--- config.mk ---
export PLATFORM = ihp-sg13g2
export DESIGN_NAME = cyl_voxel_writer_flat
export DESIGN_NICKNAME = d
export VERILOG_FILES = /design/src/rtl/cyl_voxel_writer_if.sv /design/src/rtl/cyl_voxel_writer.sv /design/src/flat_wrapper.sv
export SDC_FILE = /design/constraint.sdc
export NUM_CORES = 1
export LEC_CHECK = 0
export BUFFER_PORTS_ARGS = -buffer_cell sg13g2_buf_2
export CAP_MARGIN = 40
export CORE_AREA = 25 25 290 267
export DETAILED_ROUTE_END_ITERATION = 8
export DIE_AREA = 0 0 315 292
export HOLD_SLACK_MARGIN = 0.1
export PLACE_DENSITY = 0.71
export SLEW_MARGIN = 20
export SYNTH_ARGS = -nofsm -noshare
export SYNTH_HDL_FRONTEND = slang
export SYNTH_SLANG_ARGS = --single-unit
--- constraint.sdc ---
create_clock -name clk_in -period 3.16 [get_ports clk_in]
set_input_delay 0.948 -clock clk_in [delete_from_list [all_inputs] [get_ports clk_in]]
set_output_delay 0.948 -clock clk_in [all_outputs]
set_load 0.02 [all_outputs]
--- src/rtl/cyl_voxel_writer_if.sv ---
// Purpose : bundles the voxel input bus, framebuffer BRAM port and status
//           outputs of cyl_voxel_writer into one interface.
// Ports   : slave modport = writer side (coordinates/clear/fb read data in;
//           fb address/data/we and status out); master modport = driver side.
interface cyl_voxel_writer_if #(
   parameter int ROTATIONAL_RESOLUTION = 64,
   parameter int RADIUS_BINS           = 32,
   parameter int Z_BITS                = 64
);
   localparam int TW       = $clog2(ROTATIONAL_RESOLUTION);
   localparam int FB_DEPTH = ROTATIONAL_RESOLUTION * RADIUS_BINS;
   localparam int AW       = $clog2(FB_DEPTH);

   // voxel input, pulsed, no backpressure
   logic [TW-1:0]     theta_in;
   logic [5:0]        radius_in;
   logic [5:0]        z_in;
   logic              data_valid_in;
   logic              clear_req_in;
   // framebuffer BRAM port (read-first, 2-cycle read latency)
   logic [AW-1:0]     fb_addr_out;
   logic [Z_BITS-1:0] fb_din_out;
   logic              fb_we_out;
   logic [Z_BITS-1:0] fb_dout_in;
   // status
   logic              busy_out;
   logic              clear_done_out;
   logic              overflow_out;
   logic [15:0]       drop_count_out;

   modport slave (
      input  theta_in, radius_in, z_in, data_valid_in, clear_req_in, fb_dout_in,
      output fb_addr_out, fb_din_out, fb_we_out,
      output busy_out, clear_done_out, overflow_out, drop_count_out
   );

   modport master (
      output theta_in, radius_in, z_in, data_valid_in, clear_req_in, fb_dout_in,
      input  fb_addr_out, fb_din_out, fb_we_out,
      input  busy_out, clear_done_out, overflow_out, drop_count_out
   );
endinterface

--- src/rtl/cyl_voxel_writer.sv ---
// Purpose : buffers (theta, radius, z) voxels in a small FIFO and sets the Z bit
//           in a cylindrical framebuffer BRAM by read-modify-write; also sweeps
//           the whole framebuffer to zero on request.
// Latency : write issued 4 cycles after the input pulse (empty FIFO, IDLE);
//           one voxel per 4 cycles; clear sweep is one word per cycle.
// Backpressure: none upstream; out-of-range inputs and inputs arriving while
//           the FIFO is full are dropped and counted (overflow is sticky).
// Ports   : clk_in, rst_in (async, active-low); bus = cyl_voxel_writer_if.slave.
module cyl_voxel_writer #(
   parameter int ROTATIONAL_RESOLUTION = 64,
   parameter int RADIUS_BINS           = 32,
   parameter int Z_BITS                = 64,
   parameter int FIFO_DEPTH            = 16
) (
   input logic clk_in,
   input logic rst_in,
   cyl_voxel_writer_if.slave bus
);
   localparam int TW       = $clog2(ROTATIONAL_RESOLUTION);
   localparam int FB_DEPTH = ROTATIONAL_RESOLUTION * RADIUS_BINS;
   localparam int AW       = $clog2(FB_DEPTH);
   localparam int FW       = $clog2(FIFO_DEPTH);

   localparam logic [AW-1:0] LAST_ADDR  = AW'(FB_DEPTH - 1);
   localparam logic [6:0]    R_LIMIT    = 7'(RADIUS_BINS);
   localparam logic [6:0]    Z_LIMIT    = 7'(Z_BITS);
   localparam logic [FW:0]   FULL_COUNT = (FW + 1)'(FIFO_DEPTH);

   typedef struct packed {
      logic [TW-1:0] theta;
      logic [5:0]    radius;
      logic [5:0]    z;
   } voxel_t;

   typedef enum logic [2:0] {
      S_IDLE,
      S_RD,
      S_W1,
      S_WR,
      S_CLEAR
   } state_t;

   state_t state_q, state_d;

   // input FIFO
   voxel_t         fifo_mem [FIFO_DEPTH];
   logic [FW-1:0]  wr_ptr, rd_ptr;
   logic [FW:0]    fifo_count;
   logic           fifo_full, fifo_empty;
   logic           in_range, push, pop, drop;

   // working register for the RMW in flight
   logic [AW-1:0]  work_addr;
   logic [5:0]     work_z;
   voxel_t         head;
   logic [AW-1:0]  head_addr;

   // clear sweep
   logic           clear_pend;
   logic [AW-1:0]  sweep_addr;
   logic           clear_start, sweep_last;
   logic           clear_done_q;

   logic           overflow_q;
   logic [15:0]    drop_count_q;

   // combinational BRAM port drive
   logic [AW-1:0]     fb_addr;
   logic [Z_BITS-1:0] fb_din;
   logic              fb_we;
   logic [Z_BITS-1:0] z_mask;

   assign fifo_full  = (fifo_count == FULL_COUNT);
   assign fifo_empty = (fifo_count == '0);

   assign in_range = ({1'b0, bus.radius_in} < R_LIMIT) && ({1'b0, bus.z_in} < Z_LIMIT);
   // fullness is judged before any same-cycle pop, so a pop never frees a slot
   // for the input arriving in that cycle
   assign push = bus.data_valid_in && in_range && !fifo_full;
   assign drop = bus.data_valid_in && (!in_range || fifo_full);

   assign head      = fifo_mem[rd_ptr];
   assign head_addr = AW'(head.theta) * AW'(RADIUS_BINS) + AW'(head.radius);

   assign z_mask = {{(Z_BITS-1){1'b0}}, 1'b1} << work_z;

   // FIFO storage carries no reset; only the pointers and count define contents
   always_ff @(posedge clk_in) begin
      if (push) begin
         fifo_mem[wr_ptr] <= '{theta: bus.theta_in, radius: bus.radius_in, z: bus.z_in};
      end
   end

   always_ff @(posedge clk_in or negedge rst_in) begin
      if (!rst_in) begin
         wr_ptr     <= '0;
         rd_ptr     <= '0;
         fifo_count <= '0;
      end else begin
         if (push) wr_ptr <= wr_ptr + 1'b1;
         if (pop)  rd_ptr <= rd_ptr + 1'b1;
         case ({push, pop})
            2'b10:   fifo_count <= fifo_count + 1'b1;
            2'b01:   fifo_count <= fifo_count - 1'b1;
            default: fifo_count <= fifo_count;
         endcase
      end
   end

   // FSM state register plus the datapath registers it steers
   always_ff @(posedge clk_in or negedge rst_in) begin
      if (!rst_in) begin
         state_q      <= S_IDLE;
         work_addr    <= '0;
         work_z       <= '0;
         sweep_addr   <= '0;
         clear_pend   <= 1'b0;
         clear_done_q <= 1'b0;
         overflow_q   <= 1'b0;
         drop_count_q <= '0;
      end else begin
         state_q <= state_d;

         if (pop) begin
            work_addr <= head_addr;
            work_z    <= head.z;
         end

         if (clear_start) begin
            sweep_addr <= '0;
         end else if (state_q == S_CLEAR) begin
            sweep_addr <= sweep_addr + 1'b1;
         end

         // requests while a clear is pending or sweeping are absorbed
         if (sweep_last) begin
            clear_pend <= 1'b0;
         end else if (bus.clear_req_in && state_q != S_CLEAR) begin
            clear_pend <= 1'b1;
         end

         clear_done_q <= sweep_last;

         if (bus.data_valid_in && in_range && fifo_full) begin
            overflow_q <= 1'b1;
         end

         if (drop && drop_count_q != 16'hFFFF) begin
            drop_count_q <= drop_count_q + 1'b1;
         end
      end
   end

   always_comb begin
      state_d     = state_q;
      pop         = 1'b0;
      clear_start = 1'b0;
      sweep_last  = 1'b0;
      fb_addr     = '0;
      fb_din      = '0;
      fb_we       = 1'b0;
      case (state_q)
         S_IDLE: begin
            // a pending clear wins over queued voxels; queued ones survive it
            if (clear_pend) begin
               clear_start = 1'b1;
               state_d     = S_CLEAR;
            end else if (!fifo_empty) begin
               pop     = 1'b1;
               state_d = S_RD;
            end
         end
         S_RD: begin
            fb_addr = work_addr;
            state_d = S_W1;
         end
         S_W1: begin
            fb_addr = work_addr;
            state_d = S_WR;
         end
         S_WR: begin
            // read data for work_addr arrives exactly now (2-cycle BRAM)
            fb_addr = work_addr;
            fb_din  = bus.fb_dout_in | z_mask;
            fb_we   = 1'b1;
            state_d = S_IDLE;
         end
         S_CLEAR: begin
            fb_addr = sweep_addr;
            fb_we   = 1'b1;
            if (sweep_addr == LAST_ADDR) begin
               sweep_last = 1'b1;
               state_d    = S_IDLE;
            end
         end
         default: begin
            state_d = S_IDLE;
         end
      endcase
   end

   assign bus.fb_addr_out    = fb_addr;
   assign bus.fb_din_out     = fb_din;
   assign bus.fb_we_out      = fb_we;
   assign bus.busy_out       = !fifo_empty || (state_q != S_IDLE) || clear_pend;
   assign bus.clear_done_out = clear_done_q;
   assign bus.overflow_out   = overflow_q;
   assign bus.drop_count_out = drop_count_q;
endmodule
--- src/flat_wrapper.sv ---
// flat-port wrapper written by rule: the top's interface ports become plain ports
module cyl_voxel_writer_flat 
#(
   parameter int ROTATIONAL_RESOLUTION = 64,
   parameter int RADIUS_BINS           = 32,
   parameter int Z_BITS                = 64,
   parameter int FIFO_DEPTH            = 16
)
  (clk_in, rst_in, bus_theta_in, bus_radius_in, bus_z_in, bus_data_valid_in, bus_clear_req_in, bus_fb_dout_in, bus_fb_addr_out, bus_fb_din_out, bus_fb_we_out, bus_busy_out, bus_clear_done_out, bus_overflow_out, bus_drop_count_out);
  cyl_voxel_writer_if #(.ROTATIONAL_RESOLUTION(ROTATIONAL_RESOLUTION), .RADIUS_BINS(RADIUS_BINS), .Z_BITS(Z_BITS)) bus_i ();
  input logic clk_in;
  input logic rst_in;
  input wire logic [$bits(bus_i.theta_in)-1:0] bus_theta_in;
  input wire logic [$bits(bus_i.radius_in)-1:0] bus_radius_in;
  input wire logic [$bits(bus_i.z_in)-1:0] bus_z_in;
  input wire logic [$bits(bus_i.data_valid_in)-1:0] bus_data_valid_in;
  input wire logic [$bits(bus_i.clear_req_in)-1:0] bus_clear_req_in;
  input wire logic [$bits(bus_i.fb_dout_in)-1:0] bus_fb_dout_in;
  output wire logic [$bits(bus_i.fb_addr_out)-1:0] bus_fb_addr_out;
  output wire logic [$bits(bus_i.fb_din_out)-1:0] bus_fb_din_out;
  output wire logic [$bits(bus_i.fb_we_out)-1:0] bus_fb_we_out;
  output wire logic [$bits(bus_i.busy_out)-1:0] bus_busy_out;
  output wire logic [$bits(bus_i.clear_done_out)-1:0] bus_clear_done_out;
  output wire logic [$bits(bus_i.overflow_out)-1:0] bus_overflow_out;
  output wire logic [$bits(bus_i.drop_count_out)-1:0] bus_drop_count_out;
  assign bus_i.theta_in = bus_theta_in;
  assign bus_i.radius_in = bus_radius_in;
  assign bus_i.z_in = bus_z_in;
  assign bus_i.data_valid_in = bus_data_valid_in;
  assign bus_i.clear_req_in = bus_clear_req_in;
  assign bus_i.fb_dout_in = bus_fb_dout_in;
  assign bus_fb_addr_out = bus_i.fb_addr_out;
  assign bus_fb_din_out = bus_i.fb_din_out;
  assign bus_fb_we_out = bus_i.fb_we_out;
  assign bus_busy_out = bus_i.busy_out;
  assign bus_clear_done_out = bus_i.clear_done_out;
  assign bus_overflow_out = bus_i.overflow_out;
  assign bus_drop_count_out = bus_i.drop_count_out;
  cyl_voxel_writer #(.ROTATIONAL_RESOLUTION(ROTATIONAL_RESOLUTION), .RADIUS_BINS(RADIUS_BINS), .Z_BITS(Z_BITS), .FIFO_DEPTH(FIFO_DEPTH)) u_core (.clk_in(clk_in), .rst_in(rst_in), .bus(bus_i));
endmodule
### After elaboration in Yosys (flattened, before gate mapping)

Memories as Yosys holds them, arrays and structs flattened.
Cells that the tools add are included.

| cells by class | value |
|---|---|
| add/subtract/negate cells | 7 |
| $lt $le $gt $ge | 1 |
| equality and inequality tests | 12 |
| shift-type cells | 1 |
| muxes and demuxes | 21 |
| bitwise gates (word level) | 1 |
| reduce and logical (&&, ||, !) cells | 21 |

Operators with widths:

| cell | number |
|---|---|
| 64-bit two-way mux | 1 |
| 64-bit bitwise OR | 1 |
| 1-bit by 6-bit << shifter with 64-bit output, first input constant | 1 |
| 11-bit two-way mux | 2 |
| 11-bit case mux with 2 select lines | 1 |
| 16-bit by 1-bit adder with 16-bit output, second input constant | 1 |
| 16-bit inequality test, second input constant | 1 |
| 1-bit two-way mux | 12 |
| 3-bit case mux with 4 select lines | 1 |
| 11-bit by 1-bit adder with 11-bit output, second input constant | 1 |
| 11-bit by 6-bit adder with 11-bit output | 1 |
| 11-bit equality test, second input constant | 1 |
| 5-bit case mux with 2 select lines | 1 |
| 3-bit two-way mux | 3 |
| 4-bit by 1-bit adder with 4-bit output, second input constant | 2 |
| 3-bit by 2-bit equality test with 1-bit output, second input constant | 2 |
| 1-bit logical AND | 6 |
| 6-bit less-than comparator, second input constant | 1 |
| 3-bit inequality test, second input constant | 2 |
| 2-bit nonzero test | 3 |
| 5-bit by 1-bit adder with 5-bit output, second input constant | 1 |
| 5-bit equality test, second input constant | 1 |
| 5-bit zero test | 1 |
| 5-bit by 1-bit subtractor with 5-bit output, second input constant | 1 |
| other kinds (12) | 16 |

| storage, ports and cells | value |
|---|---|
| register bits after elaboration | 63 |
| memory bits (writable) | 288 |
| input port bits | 86 |
| logic and storage cells | 76 |
| memories kept | 1 |

Memories:

| memory | words | width | read ports | clocked after memory_dff | wr ports | RTL line | RTL |
|---|---|---|---|---|---|---|---|
| u_core.fifo_mem | 16 | 18 | 1 | 0 | 1 | cyl_voxel_writer.sv:46 | `voxel_t fifo_mem [FIFO_DEPTH];` |

### Logic depth before layout (Yosys ltp)

| depth | value |
|---|---|
| depth after elaboration | 6 |
| depth in mapped cells | 10 |

### Worst setup path after synthesis

No wires, ideal clock.

| timing | value |
|---|---|
| kind | in2out |
| start | input port bus_fb_dout_in[0] |
| end | output port bus_fb_din_out[0] |
| data arrival time | 1.138 ns |
| required time | 2.212 ns |
| setup slack | 1.074 ns |
| cell stages on the path | 2 |
| path buffers | 0 |
| path through | a21oi_1 -> nor2_1 |

| between the ends | value |
|---|---|
| cells in the longest elaborated chain, start to end | 2 |

RTL lines:

| element | RTL line | RTL |
|---|---|---|
| start, declared | flat_wrapper.sv:18 | `input wire logic [$bits(bus_i.fb_dout_in)-1:0] bus_fb_dout_in;` |
| 64-bit bitwise OR | cyl_voxel_writer.sv:184 | `fb_din = bus.fb_dout_in \| z_mask;` |
| 64-bit two-way mux | cyl_voxel_writer.sv:162 | `case (state_q)` |
| end, declared | flat_wrapper.sv:20 | `output wire logic [$bits(bus_i.fb_din_out)-1:0] bus_fb_din_out;` |

Every way passes these cells.

### Worst setup path in the final report

| timing | value |
|---|---|
| start | register u_core.state_q[0] |
| end | output port bus_fb_din_out[27] |

| between the ends | value |
|---|---|
| cells in the longest elaborated chain, start to end | 2 |

RTL lines:

| element | RTL line | RTL |
|---|---|---|
| start, declared | cyl_voxel_writer.sv:43 | `state_t state_q, state_d;` |
| start signal, assigned | cyl_voxel_writer.sv:122 | `state_q <= state_d;` |
| 3-bit by 2-bit equality test with 1-bit output | cyl_voxel_writer.sv:162 |  |
| 64-bit two-way mux | cyl_voxel_writer.sv:162 |  |

Every way passes these cells.

==> results.yml <==
timing:
  layout_min_cycle_time_ps: 2520
  timing_hold_violations_final: 0
  slew_headroom_pct: 80.4
  worstMarginPinSlew_ps: 492
  report.final.slew_viol_count: 0
  final_min_period_over_clock_period_pct: 79.8
  tns_ps: 0
  final-setup-viol-count: 0
  timing.clock.skew_ps: 16.7
  drv_fanout: 0
  setup_slack_ps: 638
  setup_repair_after_global_routing_missed_its_margin: "false"
  fmaxAchievable_mhz: 397
  timing.hold.ws_ps: 272
clocking:
  ctsLongestPathBuffers: 3
  cts.hold.buffers_added: 0
  cts.sink_count: 351
  clk-insertion-delay-late_ps: 330
  cts_htree_levels: 3
  tritoncts: "built"
  root_buffer: "sg13g2_buf_8"
  cts_buffers: 53
  ctsResizeCount: 0
  post_cts_setup_driven_buffer_insertion_count: 0
  post_cts_clock_slew_at_the_launch_and_capture_registers_of_the_worst_setup_and_hold_paths_ps: 30
die:
  initial_cell_density_of_the_core_pct: 49.7
  die_width_um: 315
  n_tap_cell: 0
  design.portCount: 181
  fp-row-count: 63
  fp.coreArea_um2: 63000
  die-height_um: 292
  die_area_um2: 92000
logic_synthesis:
  synth_cells: 1298
  synth_warnings: 1
  ys_seq_area_share_pct: 54.9
  synth.avg_cell_area_um2: 24.1
  synth.lib_cells_used.distinct: 37
  ys_ff_latch: 351
  ys_top_cells_by_area: "sg13g2_dfrbpq_1 (55%), sg13g2_mux2_1 (17%), sg13g2_mux4_1 (10%)"
  top_cell_type_by_total_area_after_synthesis: "sg13g2_dfrbpq_1"
  synth_top_cell_area_share_pct: 54.9
  dominantRegCellSynth: "sg13g2_dfrbpq_1"
  syn-cell-area_um2: 31300
power_and_ir_drop:
  power_frac_comb_pct: 12.7
  p_int_mw: 11.6
  maximum_vdd_ir_drop_mv: 7.11
  pwr-share-clk_pct: 26.3
  p_seq_share_pct: 61.0
  switching_share_pct: 17.6
  power_density_over_the_cells_nw_per_um2: 382
  power.static_leakage_nw: 1890
  total_switching_power_mw: 2.48
detailed_routing:
  routed_wl_um: 60400
  postRouteAntennaNets: 0
  first_pass_iters: 5
  via_per_inst: 5.97
  routed_wire_length_per_instance_um: 32.9
  drt_drc_violations_left: 0
  drt_iter0_drc: 416
  vias: 10948
hold_path:
  timing.hold.worst.class: "register to register"
  hold_path_depth: 1
  hold_crit_start: "u_core.fifo_mem[11][11]"
  hold-path-endpoint: "u_core.fifo_mem[11][11]"
run_status:
  run_status: "finished clean"
worst_setup_path:
  criticalPathCategory: "register to primary output"
  critical_path.endpoint_type: "primary output"
  rr_startpoint: "u_core.rd_ptr[1]"
  critical-path-top-cell-by-count: "sg13g2_buf_1"
  reg2reg_setup_slack_ps: 1070
  crit_path_start_kind: "register"
  worstPathRequired_ps: 2210
  buffers_plus_inverters_on_the_worst_setup_path: 4
  worstPathArrival_ps: 1570
  r2r-end: "u_core.work_addr[9]"
  crit_fanout: 8
  crit_path_max_incr_delay_ps: 270
  crit_slowest_cell: "sg13g2_nand3b_1"
  crit_path_start: "u_core.state_q[0]"
  worst-r2r-cell-count: 7
  crit_path_cell_trace: "nand3b_1, buf_1, buf_1, buf_1, nor2_1, buf_2"
  critical-path-top-delay-family: "buffers and inverters"
global_route:
  grt_util_metal3_pct: 15.2
  grt_pass1_wl_um: 89600
  initial_antenna_violation_count: 0
  globalRoute.busiestLayer: "Metal2"
  grt_start_max_net_pins: 9
  metal4_usage_pct: 0.0324
  grt_use_total_pct: 8.37
  grt_overflow_total: 0
  first_global_vias: 11827
  metal2_usage_pct: 18.5
placement:
  port-buffer-count: 180
  gpl.final_weighted_congestion: 0.624
  dpl_hpwl_um: 46700
  dpl_worst_slack_ps: 612
flow_run:
  drv.max_cap_violation_count: 0
cells_and_area:
  insertedDiodeCount: 0
  layout-drive-gt1-share_pct: 13.7
  layout_commonest_cell: "sg13g2_dfrbpq_1"
  most_frequent_cells_in_the_layout: "sg13g2_dfrbpq_1 (351), sg13g2_mux2_1 (298), sg13g2_tiehi (288)"
  final_nets: 1918
  area_growth_syn_to_layout_pct: 17.7
  fill_cell_total_of_the_finished_layout: 3067
==> metrics by stage <==
step	utilization, %	instance area, um^2	cells	power [mW]
detailed placement	54.7	34500	1777	10.4
floorplan	-	33400	1585	9.91
CTS	58.5	36900	1835	14.1
global route	58.5	36900	1835	14.5
finish	58.5	36900	1835	14.1
global placement	54.7	34500	1777	10.4
==> cell families after synthesis <==
| family | count (synthesis) | synth area share, % |
|---|---|---|
| AOI/OAI and AO/OA | 127 | 3.89 |
| buffers and inverters | 155 | 5.61 |
| DFF | 351 | 54.9 |
| muxes | 382 | 27.4 |
| xor gates and xnor gates | 32 | 1.48 |
| and+or+nand+nor | 250 | 6.65 |
| other | 1 | 0.0232 |
==> routing by layer <==
layer	up-vias	share of wire, %	routed length [um]
Metal2	5044	48	29100
Metal5	-	0	0
Metal3	133	51	30600
Metal1	5771	-	-
Metal4	0	1.1	680
==> worst max path at each step <==
| stage | end | slack [ps] | depth (start not counted) |
|---|---|---|---|
| floorplan | bus_fb_din_out[0] | 1070 | 2 |
| global placement | u_core.fifo_mem[12][6] | 620 | 8 |
| detailed placement | u_core.fifo_mem[12][7] | 610 | 8 |
| CTS | bus_fb_din_out[14] | 610 | 6 |
| global route | bus_fb_din_out[14] | 460 | 6 |
| finish | bus_fb_din_out[27] | 640 | 6 |
==> sequential cells by signal, summed over array words and instances, names as in the netlist, 3 cells and up <==
signal                     cells
u_core.sweep_addr             11
u_core.bus.drop_count_out     16
u_core.rd_ptr                  4
u_core.state_q                 3
u_core.work_addr              11
u_core.fifo_count              5
u_core.work_z                  6
u_core.fifo_mem              288
u_core.wr_ptr                  4
==> synth_stat cells, types with 15 or more instances <==
cell and number:
sg13g2_and2_1 20, sg13g2_o21ai_1 31, sg13g2_inv_1 22, sg13g2_buf_1 72, sg13g2_nand3_1 29, sg13g2_nor2_1 96, sg13g2_xnor2_1 26, sg13g2_dfrbpq_1 351
sg13g2_nand2_1 51, sg13g2_mux4_1 83, sg13g2_a21oi_1 73, sg13g2_buf_4 17, sg13g2_buf_8 25, sg13g2_mux2_1 298, sg13g2_buf_2 15
==> power groups by stage <==
| stage | Sequential, mW | Clock (mW) | Combinational (mW) |
|---|---|---|---|
| 2_1_floorplan | 8.41 | 0 | 1.51 |
| 3_3_place_gp | 8.61 | 0 | 1.75 |
| 3_5_place_dp | 8.64 | 0 | 1.79 |
| 4_1_cts | 8.60 | 3.71 | 1.80 |
| 5_1_grt | 8.70 | 3.86 | 1.96 |
| 6_report | 8.59 | 3.70 | 1.79 |
==> cell type report <==
| class | count | area (um^2) | area share (%) |
|---|---|---|---|
| Clock buffer | 57 | 2390 | 6.48 |
| Sequential cell | 351 | 17200 | 46.7 |
| Tie cell | 288 | 2090 | 5.67 |
| Inverter | 23 | 127 | 0.345 |
| Multi-Input combinational cell | 791 | 12400 | 33.5 |
| Clock inverter | 1 | 5.44 | 0.0148 |
| Timing Repair Buffer | 324 | 2700 | 7.31 |
(Power assumes the default switching activity.)
